--- src/rtl/svcs_hs_pkg.sv ---
// Shared definitions for the SVCS handshake receive path: data-type tags,
// frame geometry, FSM states and the decoded header layout.
package svcs_hs_pkg;

    // Type tags must stay bit-identical to svcs_dpi_hash("byte"/"int"/"real") on the software side.
    localparam logic [63:0] SVCS_DT_BYTE = 64'h9A3C_5E1F_0B27_D481;
    localparam logic [63:0] SVCS_DT_INT  = 64'h4E2D_71A8_C3F0_96B5;
    localparam logic [63:0] SVCS_DT_REAL = 64'h1F86_D4E3_A25B_7C09;

    localparam int unsigned SVCS_HDR_BYTES = 28;
    localparam int unsigned SVCS_MAX_SIZE  = 4096;

    typedef enum logic [1:0] {
        ST_HDR,
        ST_PAYLOAD,
        ST_ERR
    } svcs_state_e;

    // Field order puts trnx_type in the low bits, matching little-endian arrival order.
    typedef struct packed {
        logic [31:0] n_payloads;
        logic [63:0] data_type;
        logic [63:0] trnx_id;
        logic [63:0] trnx_type;
    } svcs_hdr_t;

    function automatic logic [3:0] svcs_elem_size(input logic [63:0] data_type);
        logic [3:0] size;
        size = 4'd0;
        if (data_type == SVCS_DT_BYTE) size = 4'd1;
        if (data_type == SVCS_DT_INT)  size = 4'd4;
        if (data_type == SVCS_DT_REAL) size = 4'd8;
        return size;
    endfunction

endpackage

--- src/rtl/svcs_hs_rx_deframer_if.sv ---
// Byte-stream input, decoded header and element-stream output of the SVCS
// receive deframer. The slave modport is the deframer's view.
interface svcs_hs_rx_deframer_if;

    logic        in_valid;
    logic        in_ready;
    logic [7:0]  in_byte;

    logic        hdr_valid;
    logic [63:0] hdr_trnx_type;
    logic [63:0] hdr_trnx_id;
    logic [63:0] hdr_data_type;
    logic [31:0] hdr_n_payloads;

    logic        out_valid;
    logic        out_ready;
    logic [63:0] out_data;
    logic        out_last;

    logic        err;
    logic        err_clr;

    modport master (
        output in_valid, in_byte, out_ready, err_clr,
        input  in_ready, hdr_valid, hdr_trnx_type, hdr_trnx_id, hdr_data_type,
               hdr_n_payloads, out_valid, out_data, out_last, err
    );

    modport slave (
        input  in_valid, in_byte, out_ready, err_clr,
        output in_ready, hdr_valid, hdr_trnx_type, hdr_trnx_id, hdr_data_type,
               hdr_n_payloads, out_valid, out_data, out_last, err
    );

endinterface

--- src/rtl/svcs_byte_assembler.sv ---
// Little-endian field assembler: byte k of a field lands in bits [8k+7:8k].
// SVCS_RX_TIMEOUT_EN adds a busy flag used by the deframer's idle timer.
module svcs_byte_assembler #(
    parameter int unsigned MAX_BYTES = 28,
    localparam int unsigned CW = $clog2(MAX_BYTES + 1),
    localparam int unsigned W  = MAX_BYTES * 8
) (
    input  logic          clk,
    input  logic          rst,
    input  logic          clear,
    input  logic          shift_en,
    input  logic [7:0]    byte_in,
    input  logic [CW-1:0] num_bytes,
    output logic [W-1:0]  word,
    output logic          done
`ifdef SVCS_RX_TIMEOUT_EN
    ,
    output logic          busy
`endif
);

    logic [CW-1:0] count;
    logic [W-1:0]  acc;

    // acc is cleared between fields, so word is already zero above the current field width.
    assign word = acc | (W'(byte_in) << {count, 3'b000});
    assign done = shift_en && (count == num_bytes - CW'(1));

`ifdef SVCS_RX_TIMEOUT_EN
    assign busy = (count != '0);
`endif

    always_ff @(posedge clk or posedge rst) begin
        if (rst) begin
            count <= '0;
            acc   <= '0;
        end else if (clear) begin
            count <= '0;
            acc   <= '0;
        end else if (shift_en) begin
            if (done) begin
                count <= '0;
                acc   <= '0;
            end else begin
                count <= count + CW'(1);
                acc   <= word;
            end
        end
    end

endmodule

--- src/rtl/svcs_hs_rx_deframer.sv ---
// SVCS handshake receive deframer: byte stream -> decoded header + element stream.
// Define SVCS_RX_TIMEOUT_EN to abort stalled frames after TIMEOUT_CYCLES idle cycles.
module svcs_hs_rx_deframer
    import svcs_hs_pkg::*;
#(
    parameter int unsigned MAX_PAYLOADS = SVCS_MAX_SIZE
`ifdef SVCS_RX_TIMEOUT_EN
    ,
    parameter int unsigned TIMEOUT_CYCLES = 1024
`endif
) (
    input logic                  clk,
    input logic                  rst,
    svcs_hs_rx_deframer_if.slave bus
);

    localparam int unsigned ASM_CW = $clog2(SVCS_HDR_BYTES + 1);

    svcs_state_e               state;
    svcs_hdr_t                 hdr_q;
    svcs_hdr_t                 hdr_next;
    logic                      hdr_valid_q;
    logic                      out_valid_q;
    logic [63:0]               out_data_q;
    logic                      out_last_q;
    logic                      err_q;
    logic [3:0]                elem_size;
    logic [3:0]                hdr_size;
    logic [31:0]               elem_idx;
    logic                      elem_is_last;
    logic                      in_ready;
    logic                      accept;
    logic                      asm_shift;
    logic                      asm_clear;
    logic                      asm_done;
    logic [ASM_CW-1:0]         asm_len;
    logic [SVCS_HDR_BYTES*8-1:0] asm_word;

    // In PAYLOAD the single output register acts as the skid: a byte may enter only if the slot frees this cycle.
    always_comb begin
        in_ready = 1'b1;
        if (state == ST_PAYLOAD) in_ready = !out_valid_q || bus.out_ready;
    end

    assign accept       = bus.in_valid && in_ready;
    assign asm_shift    = accept && (state != ST_ERR);
    assign asm_clear    = (state == ST_ERR);
    assign asm_len      = (state == ST_PAYLOAD) ? ASM_CW'(elem_size) : ASM_CW'(SVCS_HDR_BYTES);
    assign hdr_next     = svcs_hdr_t'(asm_word);
    assign hdr_size     = svcs_elem_size(hdr_next.data_type);
    assign elem_is_last = (elem_idx == hdr_q.n_payloads - 32'd1);

`ifdef SVCS_RX_TIMEOUT_EN
    localparam int unsigned IDLE_W = $clog2(TIMEOUT_CYCLES + 1);
    logic              asm_busy;
    logic              in_progress;
    logic [IDLE_W-1:0] idle_cnt;

    assign in_progress = (state == ST_PAYLOAD) || ((state == ST_HDR) && asm_busy);
`endif

    svcs_byte_assembler #(
        .MAX_BYTES (SVCS_HDR_BYTES)
    ) u_asm (
        .clk       (clk),
        .rst       (rst),
        .clear     (asm_clear),
        .shift_en  (asm_shift),
        .byte_in   (bus.in_byte),
        .num_bytes (asm_len),
        .word      (asm_word),
        .done      (asm_done)
`ifdef SVCS_RX_TIMEOUT_EN
        ,
        .busy      (asm_busy)
`endif
    );

    always_ff @(posedge clk or posedge rst) begin
        if (rst) begin
            state       <= ST_HDR;
            hdr_q       <= '0;
            hdr_valid_q <= 1'b0;
            out_valid_q <= 1'b0;
            out_data_q  <= '0;
            out_last_q  <= 1'b0;
            err_q       <= 1'b0;
            elem_size   <= 4'd1;
            elem_idx    <= '0;
`ifdef SVCS_RX_TIMEOUT_EN
            idle_cnt    <= '0;
`endif
        end else begin
            hdr_valid_q <= 1'b0;
            if (out_valid_q && bus.out_ready) begin
                out_valid_q <= 1'b0;
                out_last_q  <= 1'b0;
            end

            case (state)
                ST_HDR: begin
                    if (asm_done) begin
                        hdr_q       <= hdr_next;
                        hdr_valid_q <= 1'b1;
                        elem_size   <= hdr_size;
                        elem_idx    <= '0;
                        if (hdr_size == 4'd0 || hdr_next.n_payloads > MAX_PAYLOADS) begin
                            state <= ST_ERR;
                            err_q <= 1'b1;
                        end else if (hdr_next.n_payloads != 32'd0) begin
                            state <= ST_PAYLOAD;
                        end
                    end
                end
                ST_PAYLOAD: begin
                    if (asm_done) begin
                        out_valid_q <= 1'b1;
                        out_data_q  <= asm_word[63:0];
                        out_last_q  <= elem_is_last;
                        elem_idx    <= elem_idx + 32'd1;
                        if (elem_is_last) state <= ST_HDR;
                    end
                end
                ST_ERR: begin
                    if (bus.err_clr) begin
                        state <= ST_HDR;
                        err_q <= 1'b0;
                    end
                end
                default: state <= ST_HDR;
            endcase

`ifdef SVCS_RX_TIMEOUT_EN
            // A byte offered but held off by out_ready is not idle time; the counter just holds.
            if (accept || !in_progress) begin
                idle_cnt <= '0;
            end else if (!bus.in_valid) begin
                if (idle_cnt == IDLE_W'(TIMEOUT_CYCLES - 1)) begin
                    idle_cnt <= '0;
                    state    <= ST_ERR;
                    err_q    <= 1'b1;
                end else begin
                    idle_cnt <= idle_cnt + IDLE_W'(1);
                end
            end
`endif
        end
    end

    assign bus.in_ready       = in_ready;
    assign bus.hdr_valid      = hdr_valid_q;
    assign bus.hdr_trnx_type  = hdr_q.trnx_type;
    assign bus.hdr_trnx_id    = hdr_q.trnx_id;
    assign bus.hdr_data_type  = hdr_q.data_type;
    assign bus.hdr_n_payloads = hdr_q.n_payloads;
    assign bus.out_valid      = out_valid_q;
    assign bus.out_data       = out_data_q;
    assign bus.out_last       = out_last_q;
    assign bus.err            = err_q;

endmodule
--- src/flat_wrapper.sv ---
// flat-port wrapper written by rule: the top's interface ports become plain ports
module svcs_hs_rx_deframer_flat import svcs_hs_pkg::*;
#(
    parameter int unsigned MAX_PAYLOADS = SVCS_MAX_SIZE

)
  (clk, rst, bus_in_valid, bus_in_byte, bus_out_ready, bus_err_clr, bus_in_ready, bus_hdr_valid, bus_hdr_trnx_type, bus_hdr_trnx_id, bus_hdr_data_type, bus_hdr_n_payloads, bus_out_valid, bus_out_data, bus_out_last, bus_err);
  svcs_hs_rx_deframer_if bus_i ();
  input logic clk;
  input logic rst;
  input wire logic [$bits(bus_i.in_valid)-1:0] bus_in_valid;
  input wire logic [$bits(bus_i.in_byte)-1:0] bus_in_byte;
  input wire logic [$bits(bus_i.out_ready)-1:0] bus_out_ready;
  input wire logic [$bits(bus_i.err_clr)-1:0] bus_err_clr;
  output wire logic [$bits(bus_i.in_ready)-1:0] bus_in_ready;
  output wire logic [$bits(bus_i.hdr_valid)-1:0] bus_hdr_valid;
  output wire logic [$bits(bus_i.hdr_trnx_type)-1:0] bus_hdr_trnx_type;
  output wire logic [$bits(bus_i.hdr_trnx_id)-1:0] bus_hdr_trnx_id;
  output wire logic [$bits(bus_i.hdr_data_type)-1:0] bus_hdr_data_type;
  output wire logic [$bits(bus_i.hdr_n_payloads)-1:0] bus_hdr_n_payloads;
  output wire logic [$bits(bus_i.out_valid)-1:0] bus_out_valid;
  output wire logic [$bits(bus_i.out_data)-1:0] bus_out_data;
  output wire logic [$bits(bus_i.out_last)-1:0] bus_out_last;
  output wire logic [$bits(bus_i.err)-1:0] bus_err;
  assign bus_i.in_valid = bus_in_valid;
  assign bus_i.in_byte = bus_in_byte;
  assign bus_i.out_ready = bus_out_ready;
  assign bus_i.err_clr = bus_err_clr;
  assign bus_in_ready = bus_i.in_ready;
  assign bus_hdr_valid = bus_i.hdr_valid;
  assign bus_hdr_trnx_type = bus_i.hdr_trnx_type;
  assign bus_hdr_trnx_id = bus_i.hdr_trnx_id;
  assign bus_hdr_data_type = bus_i.hdr_data_type;
  assign bus_hdr_n_payloads = bus_i.hdr_n_payloads;
  assign bus_out_valid = bus_i.out_valid;
  assign bus_out_data = bus_i.out_data;
  assign bus_out_last = bus_i.out_last;
  assign bus_err = bus_i.err;
  svcs_hs_rx_deframer #(.MAX_PAYLOADS(MAX_PAYLOADS)) u_core (.clk(clk), .rst(rst), .bus(bus_i));
endmodule
--- config.mk ---
export PLATFORM = ihp-sg13g2
export DESIGN_NAME = svcs_hs_rx_deframer_flat
export DESIGN_NICKNAME = d
export VERILOG_FILES = /design/src/rtl/svcs_hs_pkg.sv /design/src/rtl/svcs_hs_rx_deframer_if.sv /design/src/rtl/svcs_byte_assembler.sv /design/src/rtl/svcs_hs_rx_deframer.sv /design/src/flat_wrapper.sv
export SDC_FILE = /design/constraint.sdc
export NUM_CORES = 1
export LEC_CHECK = 0
export BUFFER_PORTS_ARGS = -buffer_cell sg13g2_buf_2
export CAP_MARGIN = 20
export CORE_ASPECT_RATIO = 1.2
export CORE_MARGIN = 20
export CORE_UTILIZATION = 55
export CTS_CLUSTER_DIAMETER = 100
export DETAILED_ROUTE_END_ITERATION = 10
export GPL_ROUTABILITY_DRIVEN = 0
export HOLD_SLACK_MARGIN = 0.1
export PLACE_DENSITY_LB_ADDON = 0.08
export SLEW_MARGIN = 20
export SYNTH_ARGS = -nofsm -noshare
export SYNTH_HDL_FRONTEND = slang
export SYNTH_SLANG_ARGS = --single-unit
--- constraint.sdc ---
create_clock -name clk -period 13.95 [get_ports clk]
set_input_delay 2.79 -clock clk [delete_from_list [all_inputs] [get_ports clk]]
set_output_delay 2.79 -clock clk [all_outputs]
set_load 0.01 [all_outputs]
Word-level counts from Yosys, hierarchy flattened
Index checks and enable logic that the tools add are counted.

Flip-flop bits (word level): 559.

Bitwise logic cells: 1. Order comparisons: 1. Reductions and logical operators: 18. Add/subtract/negate cells: 4. Multiplexer cells: 33. Shifts and indexed selects: 1. Equal/unequal tests: 14.

Operators with widths (count): $mux W224 (3); $or A224 B224 Y224 (1); $shl A8 B8 Y224 (1); $eq A64 B61 Y1 const B (1); $eq A64 B63 Y1 const B (1); $eq A64 B64 Y1 const B (1); $mux W32 (2); $pmux W32 S2 (1); $add A32 B1 Y32 const B (1); $eq A32 B32 Y1 (1); $gt A32 B13 Y1 const B (1); $reduce_bool A32 Y1 (1); $sub A32 B1 Y32 const B (1); $mux W5 (4); $mux W1 (13); $mux W2 (6); $ne A2 B1 Y1 const B (4); $pmux W2 S3 (1); $reduce_bool A2 Y1 (3); $add A5 B1 Y5 const B (1); $eq A5 B5 Y1 (1); $reduce_and A5 Y1 (1); $sub A5 B1 Y5 const B (1); $logic_and A1 B1 Y1 (4); 14 further kinds (17).

Logic depth before layout (Yosys ltp)
Gate-level depths: netlist of run 1.

Depth after elaboration: 11. Gate-level depth with buffers: 15.

Modules after synthesis
From an unflattened synthesis of run 1, not the netlist that was laid out.

Cells, all modules: 2577. Area, all modules: 50506.4 um^2.

Modules (own cells, without submodules): svcs_hs_rx_deframer (times used 1, cells each 1159, area each 26804.9 um^2); svcs_byte_assembler (times used 1, cells each 1418, area each 23701.5 um^2).

Worst setup path before layout of run 1
No wires, ideal clock.

Path type: input port to output port. Start point: in bus_out_ready. End point: out bus_in_ready. Stages on the path: 2. Arrival: 2.951 ns. Path slack: 8.209 ns. Cells stage by stage: nor2b_1 > nand2_2.

Longest elaborated chain between the ends: 2.

Ends and longest elaborated chain: from (decl) (line flat_wrapper.sv:13) `input wire logic [$bits(bus_i.out_ready)-1:0] bus_out_ready;`; $logic_or A1 B1 Y1 (line svcs_hs_rx_deframer.sv:42) `if (state == ST_PAYLOAD) in_ready = !out_valid_q || bus.out_ready;`; $mux W1 (line svcs_hs_rx_deframer.sv:42); to (decl) (line flat_wrapper.sv:15) `output wire logic [$bits(bus_i.in_ready)-1:0] bus_in_ready;`.

Every way passes these cells.

Worst setup path in the final report of run 1
Same ends and word-level chain as after synthesis.

==> results of run 1 <==
-- state kept, by name (all words and copies together) (netlist names) --
name,count
u_core.u_asm.acc,224
u_core.bus.hdr_data_type,64
u_core.bus.hdr_trnx_id,64
u_core.bus.hdr_trnx_type,64
u_core.bus.out_data,64
u_core.bus.hdr_n_payloads,32
u_core.elem_idx,32
u_core.u_asm.count,5
u_core.elem_size,3
u_core.state,2
u_core.bus.err,1
u_core.bus.hdr_valid,1
u_core.bus.out_last,1
u_core.bus.out_valid,1
-- path summary, 6_finish.rpt --
kind                                                         from                                  endpoint  slack, ns  depth (start not counted)
worst max-delay path                                bus_out_ready                              bus_in_ready       8.02                          4
worst min-delay path             u_core.u_asm.acc[39]$_DFFE_PP0P_          u_core.u_asm.acc[39]$_DFFE_PP0P_       0.28                          2
worst max register to register  u_core.u_asm.count[0]$_DFFE_PP0P_    u_core.bus.hdr_trnx_id[10]$_DFFE_PP0P_      10.97                         16
worst min register to register   u_core.u_asm.acc[39]$_DFFE_PP0P_          u_core.u_asm.acc[39]$_DFFE_PP0P_       0.28                          2
max in group asynchronous                                     rst   u_core.bus.hdr_data_type[2]$_DFFE_PP0P_       9.13                         10
min in group asynchronous                                     rst  u_core.bus.hdr_trnx_type[35]$_DFFE_PP0P_       2.82                          2
-- cell usage after synthesis, types with 9 or more instances --
cell and n:
and2_1 48, nand3b_1 21, or4_1 9, xnor2_1 27
nor2_2 9, nand4_1 28, nor3_1 44, nor4_1 39
a221oi_1 10, buf_1 153, dfrbpq_1 558, buf_4 35
o21ai_1 357, or3_1 10, a21o_1 16, xor2_1 21
nand2b_1 14, a21oi_1 470, nor2b_1 18, inv_1 40
nor2_1 317, buf_2 115, mux2_1 16, or2_1 10
buf_8 22, nand2_1 337, nand3_1 47, a22oi_1 11
nor4_2 9
-- metal layers --
layer / up-vias / GRT usage / share of wire
Metal4: 23 / 0.009754 / 0.053
Metal5: - / 0 / 0.0015
Metal3: 782 / 0.2168 / 0.46
Metal1: 10990 / - / -
Metal2: 10620 / 0.3176 / 0.49
-- cell type report --
cell class / count / area, µm²
fill: 4356 / 31900
sequential: 558 / 27340
multi-input combinational: 1919 / 17320
timing repair buffer: 678 / 5474
clock buffer: 97 / 4400
inverter: 43 / 239.5
clock inverter: 1 / 7.258
-- logic make-up after synthesis --
| logic type | count (synthesis) | share of synthesized area |
|---|---|---|
| and+or+nand+nor | 990 | 0.1730 |
| AOI/OAI and AO/OA | 865 | 0.1655 |
| DFF | 558 | 0.5665 |
| buffers and inverters | 372 | 0.07464 |
| xor gates and xnor gates | 48 | 0.01444 |
| muxes | 16 | 0.006016 |
-- worst min-delay path: cells and delay by family (launching register included) --
family,cells,cell delay [ns]
AOI/OAI and AO/OA,1,0.04
and+or+nand+nor,1,0.03
DFF,1,0.17
-- power by group through the flow --
stage	logic [mW]	clock network, mW	registers (mW)
final	0.837	1.50	2.78
after global routing	0.927	1.56	2.80
after CTS	0.829	1.50	2.78
after detailed placement	0.826	0	2.79
after global placement	0.807	0	2.78
after floorplan	0.546	0	2.82
-- metrics by stage --
step	utilization	power, mW	hold WS (ns)
detailed placement	0.5811	3.618	0.2733
finish	0.6320	5.122	0.2778
global placement	0.5811	3.592	0.2704
CTS	0.6320	5.110	0.2797
global route	0.6320	5.293	0.2907
floorplan	-	3.364	0.2607
==> flow_summary_export.csv, run 1 <==
group,metric,value,unit
outcome,run_status,"finished, violations left",
outcome,violations,"max-fanout violations",
timing,setup_tns,0,ns
synth,yosysUniqueCellTypes,39,
clock_tree,clk_transition_reported_paths,0.02,ns
timing,slew_headroom,0.7159,
drt,route.detailed.vias_per_inst,6.802,
clock_tree,clk-insertion-delay-late,0.33,ns
cells_and_area,final_layout_size_suffix_gt1_frac,0.1335,
placed_design,io_buffers,305,
timing,setup_viol,0,
floorplan,die_h,364.5,µm
worst_setup_path,slowest_stage,"nor2b_1",
drt,route.layer.metal2.wl,57.36,mm
floorplan,core_footprint,86670,µm²
timing,highest_achievable_clock_rate,0.1686,GHz
timing,slew_violations,0,
global_route,grt_first_pass_wirelength,174.0,mm
cells_and_area,diodes,0,
cells_and_area,final_area,54770,µm²
floorplan,tap_cells,0,
timing,drv_fanout,1,
timing,grt_setup_unrepaired,"false",
cells_and_area,finish.cell_count_without_fillers,3296,
floorplan,floorplan.die_area,113100,µm²
power_and_ir_drop,power.sequential.fraction,0.543,
drt,wl_metal4,6.265,mm
floorplan,chipWidth,310.4,µm
drt,num_vias,22420,
synth,synth_area_leaders,"dfrbpq_1 57%, a21oi_1 8.8%, o21ai_1 6.7%, nand2_1 5.1%, nor2_1 4.8%",
clock_tree,cts_setup_buffers,0,
power_and_ir_drop,vdd_ir_drop_max,0.001182,V
synth,ys_seq_elements,558,
global_route,global_route.overflow_total,0,
worst_setup_path,worst_ep_arrival_time,3.14,ns
clock_tree,cts-root-to-sink-buffers,3,
drt,drc,0,
placed_design,dp.cells,3198,
drt,detail-route-antenna-nets,0,
clock_tree,cts_root_buf,"buf_16",
power_and_ir_drop,power.static_leakage,2346,nW
placed_design,place_hpwl,92.11,mm
synth,postSynthCellCount,2849,
synth,ys.flop_type,"dfrbpq_1",
global_route,antenna_found_initial,0,
worst_setup_path,timing.critical_path.slowest_cell_delay,0.10,ns
cells_and_area,layout.cells.most_common,"dfrbpq_1",
worst_setup_path,cp_data_required_time,11.16,ns
global_route,grt_pass1_vias,22660,
worst_hold_path,hold_crit_class,"reg -> reg",
power_and_ir_drop,switchingPower,1.218,mW
synth,synth.avg_cell_area,16.94,µm²
worst_setup_path,startpoint_type,"input port",
drt,route.metal3.wl,53.77,mm
power_and_ir_drop,p_comb_frac,0.163,
worst_setup_path,critical_path_buf_inv_count,2,
clock_tree,holdBufCountCts,0,
timing,final-hold-violation-count,0,
cells_and_area,layout_common_cells,"558 x dfrbpq_1, 470 x a21oi_1, 373 x buf_1",
worst_setup_path,path_cells,"buf_2 -> nor2b_1 -> nand2_2 -> buf_2",
synth,synth_sequential_area_ratio,0.5665,
synth,synth-warning-count,1,
job,maxCapViolations,0,
worst_setup_path,worstSetupPathType,"in -> out",
clock_tree,postCtsResizedCells,0,
floorplan,initial_utilization,0.5568,
drt,drtIter0Drc,1256,
drt,drt_pass1_iterations,4,
clock_tree,cts_num_sinks,558,
power_and_ir_drop,switching_share,0.2377,
synth,syn-num-nets,2862,
worst_setup_path,timing.critical_path.max_delay_family,"simple AND/OR/NAND/NOR gates",
clock_tree,clock_tree_from_tritoncts,"built",
timing,timing.final.crit_share,0.4252,
global_route,grt_usage,0.1332,
placed_design,dpl-instance-area,50370,µm²
timing,worst_pin_slew,0.7123,ns
drt,detail_route.wirelength,117.6,mm
power_and_ir_drop,clkPwrFrac,0.293,
synth,synthesis.area,48260,µm²
power_and_ir_drop,power.internal,3.902,mW
timing,final.setup_skew,0.007456,ns
drt,drt-wirelength-per-cell,35.67,µm
cells_and_area,final_net_count,3300,
global_route,grt_start_max_net_pins,17,
floorplan,top_level_ports,306,
cells_and_area,area_growth,13.51,%
worst_setup_path,end_kind,"output pin",
placed_design,dp_slack,8.029,ns
synth,yosysTopAreaCell,"dfrbpq_1",
timing,setup_slack,8.019,ns
clock_tree,tritoncts.num_buffers,87,
worst_setup_path,crit_top_cell,"buf_2",
floorplan,placementRows,85,
timing,period_needed,5.931,ns
clock_tree,htree_num_levels,4,
power_and_ir_drop,power_density,93.52,nW/µm²
worst_setup_path,cp_max_fo,3,
synth,synth_top_area_share,0.5665,
Power figures use the tool's default switching activity.
==> inputs of run 2 (changes only) <==
==> constraint.sdc (replaced) <==
create_clock -name clk -period 6.12 [get_ports clk]
set_input_delay 1.224 -clock clk [delete_from_list [all_inputs] [get_ports clk]]
set_output_delay 1.224 -clock clk [all_outputs]
set_load 0.01 [all_outputs]
==> run 2 against run 1 <==
Against the previous run:
- the flow still finishes with violations (max-fanout violations)
- count of clock-buffer cells in the layout is the same
- critical path depth grew 10
- clock skew grew 0.0023 ns
- non-clock buffer count shrank 14
- combinational power grew 130%
- largest cell class unchanged
==> flow_summary_export.csv, run 2 (same netlist as run 1, synthesis figures left out) <==
group,metric,value,unit
floorplan,floorplan.die_area,113100,µm²
power_and_ir_drop,finalPower,11.70,mW
drt,drtIter0Drc,1399,
placed_design,place_hpwl,94.17,mm
placed_design,io_buffers,305,
clock_tree,cts_root_buf,"buf_16",
worst_setup_path,cp_data_required_time,6.31,ns
drt,detail_route.wirelength,119.2,mm
clock_tree,htree_num_levels,4,
worst_setup_path,startpoint_type,"input port",
worst_setup_path,end_kind,"flip-flop",
worst_setup_path,cp_max_fo,8,
cells_and_area,register_name_with_the_most_flops,"u_core.u_asm.acc",
outcome,run_status,"finished, violations left",
cells_and_area,area_growth,13.31,%
clock_tree,clk-insertion-delay-late,0.33,ns
outcome,violations,"max-fanout violations",
timing,slew_headroom,0.6963,
clock_tree,tritoncts.num_buffers,87,
floorplan,die_h,364.5,µm
timing,drv_fanout,1,
power_and_ir_drop,power_density,213.9,nW/µm²
cells_and_area,final_net_count,3286,
global_route,grt_usage,0.1346,
drt,drt-wirelength-per-cell,36.33,µm
global_route,grt_pass1_vias,22640,
timing,timing.final.crit_share,0.5075,
cells_and_area,layout_common_cells,"558 x dfrbpq_1, 470 x a21oi_1, 358 x buf_1",
job,maxCapViolations,0,
global_route,global_route.overflow_total,0,
clock_tree,cts-root-to-sink-buffers,3,
clock_tree,cts_setup_buffers,0,
timing,final.setup_skew,0.009789,ns
clock_tree,postCtsResizedCells,0,
timing,period_needed,3.106,ns
cells_and_area,final_layout_size_suffix_gt1_frac,0.1347,
drt,num_vias,22670,
timing,worst_pin_slew,0.7615,ns
drt,drc,0,
drt,route.detailed.vias_per_inst,6.906,
floorplan,tap_cells,0,
power_and_ir_drop,vdd_ir_drop_max,0.005279,V
timing,setup_viol,0,
cells_and_area,largest_register_ffs,224,
cells_and_area,postLayoutCoreUtil,0.6309,
drt,drt_pass1_iterations,5,
worst_setup_path,worst_ep_arrival_time,3.30,ns
cells_and_area,diodes,0,
clock_tree,clock_tree_from_tritoncts,"built",
timing,setup_slack,3.014,ns
timing,final-hold-violation-count,0,
timing,grt_setup_unrepaired,"false",
global_route,grt_first_pass_wirelength,175.5,mm
power_and_ir_drop,power.static_leakage,2359,nW
floorplan,core_footprint,86670,µm²
worst_hold_path,hold_crit_class,"reg -> reg",
floorplan,top_level_ports,306,
timing,slew_violations,0,
clock_tree,clk_transition_reported_paths,0.02,ns
floorplan,initial_utilization,0.5568,
clock_tree,cts_num_sinks,558,
placed_design,dp_slack,2.669,ns
timing,highest_achievable_clock_rate,0.3220,GHz
clock_tree,holdBufCountCts,0,
global_route,antenna_found_initial,0,
worst_setup_path,worstSetupPathType,"in -> reg",
cells_and_area,layout.cells.most_common,"dfrbpq_1",
floorplan,chipWidth,310.4,µm
timing,setup_tns,0,ns
drt,detail-route-antenna-nets,0,
global_route,grt_start_max_net_pins,17,
floorplan,placementRows,85,
cells_and_area,nFillCells,4311,
run 2: cell types whose count changed in the layout (fill, tap and decap cells not counted), sizes merged:
cell and delta:
buf -14
run 2: per-layer routing:
layer   vias up  wire [µm]  GRT usage
Metal4       28       6226   0.009300
Metal2    10880      57690     0.3187
Metal3      811      55010     0.2207
Metal1    10950          -          -
Metal5        -        299  0.0005703
run 2: power by group:
group / switching, mW / total [mW] / internal, mW
clock network: 1.11 / 3.41 / 2.30
logic: 1.33 / 1.92 / 0.590
registers: 0.355 / 6.36 / 6.00
run 2: worst paths after layout:
kind	from	end	slack (ns)	cells past startpoint
max	bus_out_ready	u_core.bus.hdr_trnx_id[21]$_DFFE_PP0P_	3.01	14
min	u_core.u_asm.acc[64]$_DFFE_PP0P_	u_core.u_asm.acc[64]$_DFFE_PP0P_	0.28	2
max reg2reg	u_core.u_asm.count[0]$_DFFE_PP0P_	u_core.bus.hdr_trnx_id[21]$_DFFE_PP0P_	3.32	15
min reg2reg	u_core.u_asm.acc[64]$_DFFE_PP0P_	u_core.u_asm.acc[64]$_DFFE_PP0P_	0.28	2
max in group asynchronous	rst	u_core.elem_idx[7]$_DFFE_PP0P_	3.48	8
min in group asynchronous	rst	u_core.bus.hdr_trnx_type[55]$_DFFE_PP0P_	1.14	2
run 2: final cells by class:
cell class / count / area, µm² / area share
clock buffer: 97 / 4400 / 0.08047
clock inverter: 1 / 7.258 / 0.0001327
inverter: 43 / 244.9 / 0.004480
multi-input combinational: 1919 / 17320 / 0.3167
sequential: 558 / 27340 / 0.4999
timing repair buffer: 664 / 5374 / 0.09828
run 2: critical path, stage by stage:
cell,delay (ns)
buf_2,0.06
nor2b_1,0.05
nand2_2,0.05
and2_1,0.16
nand4_1,0.20
or3_1,0.20
nand2b_1,0.24
buf_1,0.17
buf_1,0.19
buf_1,0.18
buf_1,0.14
buf_1,0.16
buf_1,0.17
o21ai_1,0.11
run 2: per-stage QoR:
step / instance area [µm²] / hold WS, ns / cells
finish: 54680 / 0.2784 / 3282
global route: 54680 / 0.2858 / 3282
detailed placement: 50270 / 0.2735 / 3184
global placement: 50270 / 0.2697 / 3184
floorplan: 48260 / 0.2607 / 2849
CTS: 54680 / 0.2799 / 3282
==> inputs of run 3 (changes only) <==
--- a/config.mk
+++ b/config.mk
@@ -9,7 +9,7 @@
 export CAP_MARGIN = 20
 export CORE_ASPECT_RATIO = 1.2
 export CORE_MARGIN = 20
-export CORE_UTILIZATION = 55
+export CORE_UTILIZATION = 53
 export CTS_CLUSTER_DIAMETER = 100
 export DETAILED_ROUTE_END_ITERATION = 10
 export GPL_ROUTABILITY_DRIVEN = 0
==> constraint.sdc (replaced) <==
create_clock -name clk -period 2.6 [get_ports clk]
set_input_delay 0.52 -clock clk [delete_from_list [all_inputs] [get_ports clk]]
set_output_delay 0.52 -clock clk [all_outputs]
set_load 0.01 [all_outputs]
==> run 3 against run 2 <==
Against the previous run:
- the run still ends with max-fanout violations unresolved
- count of clock-buffer cells in the layout did not move
- worst hold slack about the same
- sequential power grew 140%
- first-iteration DRC count rose by 11%
- wire length increased by 1.7%
- largest cell class unchanged
- cell count up 2.5%
- combinational power up 140%
==> flow_summary_export.csv, run 3 (same netlist as run 1, synthesis figures left out) <==
group,metric,value,unit
timing,setup_viol,0,
job,maxCapViolations,0,
worst_setup_path,worst_ep_arrival_time,2.57,ns
power_and_ir_drop,power.static_leakage,2484,nW
global_route,grt_pass1_vias,22880,
global_route,global_route.overflow_total,0,
drt,drtIter0Drc,1549,
global_route,grt_first_pass_wirelength,178.2,mm
cells_and_area,largest_register_ffs,224,
floorplan,chipWidth,315.5,µm
clock_tree,clk-insertion-delay-late,0.35,ns
clock_tree,cts_root_buf,"buf_16",
cells_and_area,diodes,0,
power_and_ir_drop,power_density,497.5,nW/µm²
cells_and_area,final_net_count,3368,
worst_setup_path,critical_path_buf_inv_count,2,
worst_hold_path,timing.hold.worst.start,"u_core.u_asm.acc[10]$_DFFE_PP0P_",
timing,drv_fanout,1,
worst_setup_path,crit_top_cell,"buf_1",
floorplan,top_level_ports,306,
floorplan,core_footprint,89410,µm²
drt,drt_pass1_iterations,5,
clock_tree,clock_tree_from_tritoncts,"built",
worst_setup_path,ff2ff_setup_slack,0.23,ns
power_and_ir_drop,vdd_ir_drop_max,0.03264,V
floorplan,placementRows,86,
cells_and_area,area_growth,14.92,%
worst_hold_path,hold_crit_class,"reg -> reg",
timing,timing.final.crit_share,0.9098,
outcome,run_status,"finished, violations left",
floorplan,die_h,370.5,µm
cells_and_area,layout_common_cells,"558 x dfrbpq_1, 470 x a21oi_1, 393 x buf_1",
cells_and_area,nFillCells,4537,
worst_setup_path,timing.critical_path.max_delay_family,"simple AND/OR/NAND/NOR gates",
cells_and_area,final_area,55460,µm²
outcome,violations,"max-fanout violations",
timing,final.setup_skew,0.03550,ns
power_and_ir_drop,finalPower,27.59,mW
worst_setup_path,cp_max_fo,8,
global_route,antenna_found_initial,0,
placed_design,io_buffers,305,
cells_and_area,layout.cells.most_common,"dfrbpq_1",
worst_setup_path,critical_path.reg2reg.startpoint,"u_core.u_asm.count[0]$_DFFE_PP0P_",
cells_and_area,register_name_with_the_most_flops,"u_core.u_asm.acc",
drt,drc,0,
drt,route.detailed.vias_per_inst,6.797,
placed_design,dpl-instance-area,51050,µm²
clock_tree,cts-root-to-sink-buffers,3,
timing,setup_tns,0,ns
drt,drt-wirelength-per-cell,36.05,µm
drt,num_vias,22870,
clock_tree,cts_setup_buffers,0,
worst_setup_path,path_cells,"buf_1 -> buf_1 -> nor2b_2 -> and2_1 -> a21oi_1 -> nor4_1 -> nand3_1 -> nor3_2 -> o21ai_1 -> a221oi_1 -> a21o_1",
worst_setup_path,slowest_stage,"a21oi_1",
timing,slew_headroom,0.7942,
clock_tree,cts_num_sinks,558,
floorplan,initial_utilization,0.5397,
worst_setup_path,timing.critical_path.slowest_cell_delay,0.28,ns
timing,highest_achievable_clock_rate,0.4227,GHz
global_route,grt_usage,0.1328,
drt,detail-route-antenna-nets,0,
clock_tree,tritoncts.num_buffers,87,
worst_hold_path,worst_hold_path.endpoint,"u_core.u_asm.acc[10]$_DFFE_PP0P_",
clock_tree,clk_transition_reported_paths,0.02,ns
placed_design,place_hpwl,96.31,mm
worst_setup_path,startpoint_type,"flip-flop",
timing,grt_setup_unrepaired,"false",
clock_tree,postCtsResizedCells,0,
clock_tree,htree_num_levels,4,
cells_and_area,final_layout_size_suffix_gt1_frac,0.1454,
worst_hold_path,timing.hold.worst_path_depth,2,
worst_setup_path,cp_data_required_time,2.81,ns
drt,detail_route.wirelength,121.3,mm
clock_tree,holdBufCountCts,0,
timing,worst_pin_slew,0.5161,ns
floorplan,floorplan.die_area,116900,µm²
worst_setup_path,end_kind,"flip-flop",
global_route,grt_start_max_net_pins,17,
timing,period_needed,2.366,ns
timing,slew_violations,0,
worst_setup_path,worst_r2r_path_cells,11,
timing,final-hold-violation-count,0,
worst_setup_path,worstReg2RegEnd,"u_core.state[0]$_DFFE_PP0P_",
floorplan,tap_cells,0,
worst_setup_path,worstSetupPathType,"reg -> reg",
## run 3: changes by cell type in the layout (fill, tap and decap cells not counted)
cell,delta
buf_1,+35
inv_4,-1
buf_8,+2
buf_2,+34
buf_4,+11
inv_8,+1
## run 3: metal layers
metal   share of wire  wire (µm)  vias up  track usage
Metal3           0.46      56330      801       0.2245
Metal1              -          -    11110            -
Metal5         0.0054        655        -            0
Metal4          0.056       6771       66     0.008838
Metal2           0.47      57530    10890       0.3056
## run 3: final cells by class
class,count,area [µm²],area share
timing repair buffer,746,6144,0.1108
sequential,558,27340,0.4929
multi-input combinational,1919,17320,0.3123
clock buffer,97,4400,0.07934
clock inverter,1,7.258,0.0001309
inverter,43,252.2,0.004548
## run 3: worst max path at each step
stage | from | end | slack (ns) | cells after the start
finish | u_core.u_asm.count[0]$_DFFE_PP0P_ | u_core.state[0]$_DFFE_PP0P_ | 0.23 | 11
global route | u_core.u_asm.count[0]$_DFFE_PP0P_ | u_core.state[0]$_DFFE_PP0P_ | 0.04 | 11
CTS | u_core.u_asm.count[0]$_DFFE_PP0P_ | u_core.state[0]$_DFFE_PP0P_ | 0.31 | 11
detailed placement | bus_out_ready | u_core.bus.hdr_data_type[27]$_DFFE_PP0P_ | 0.21 | 11
global placement | bus_out_ready | u_core.bus.hdr_data_type[27]$_DFFE_PP0P_ | 0.22 | 11
floorplan | rst | u_core.bus.err$_DFFE_PP0P_ | 0.65 | 1
## run 3: per-stage QoR
stage               worst slack [ns]  hold WS, ns  cells  utilization
floorplan                     0.6501       0.2607   2849            -
CTS                           0.3116       0.2796   3364       0.6203
finish                        0.2344       0.2785   3364       0.6203
global route                 0.04483       0.2368   3364       0.6203
global placement              0.2171       0.2697   3266       0.5710
detailed placement            0.2111       0.2731   3266       0.5710
## run 3: where the power goes
part	total [mW]	switching, mW	internal [mW]
logic	4.60	3.15	1.45
clock network	8.04	2.62	5.41
registers	15.0	0.823	14.1
total	27.6	6.60	21.0
## run 3: tightest hold or removal path: stages, from the launching register on
cell      delay [ns]
dfrbpq_1        0.17
a21oi_1         0.04
nor2_1          0.03
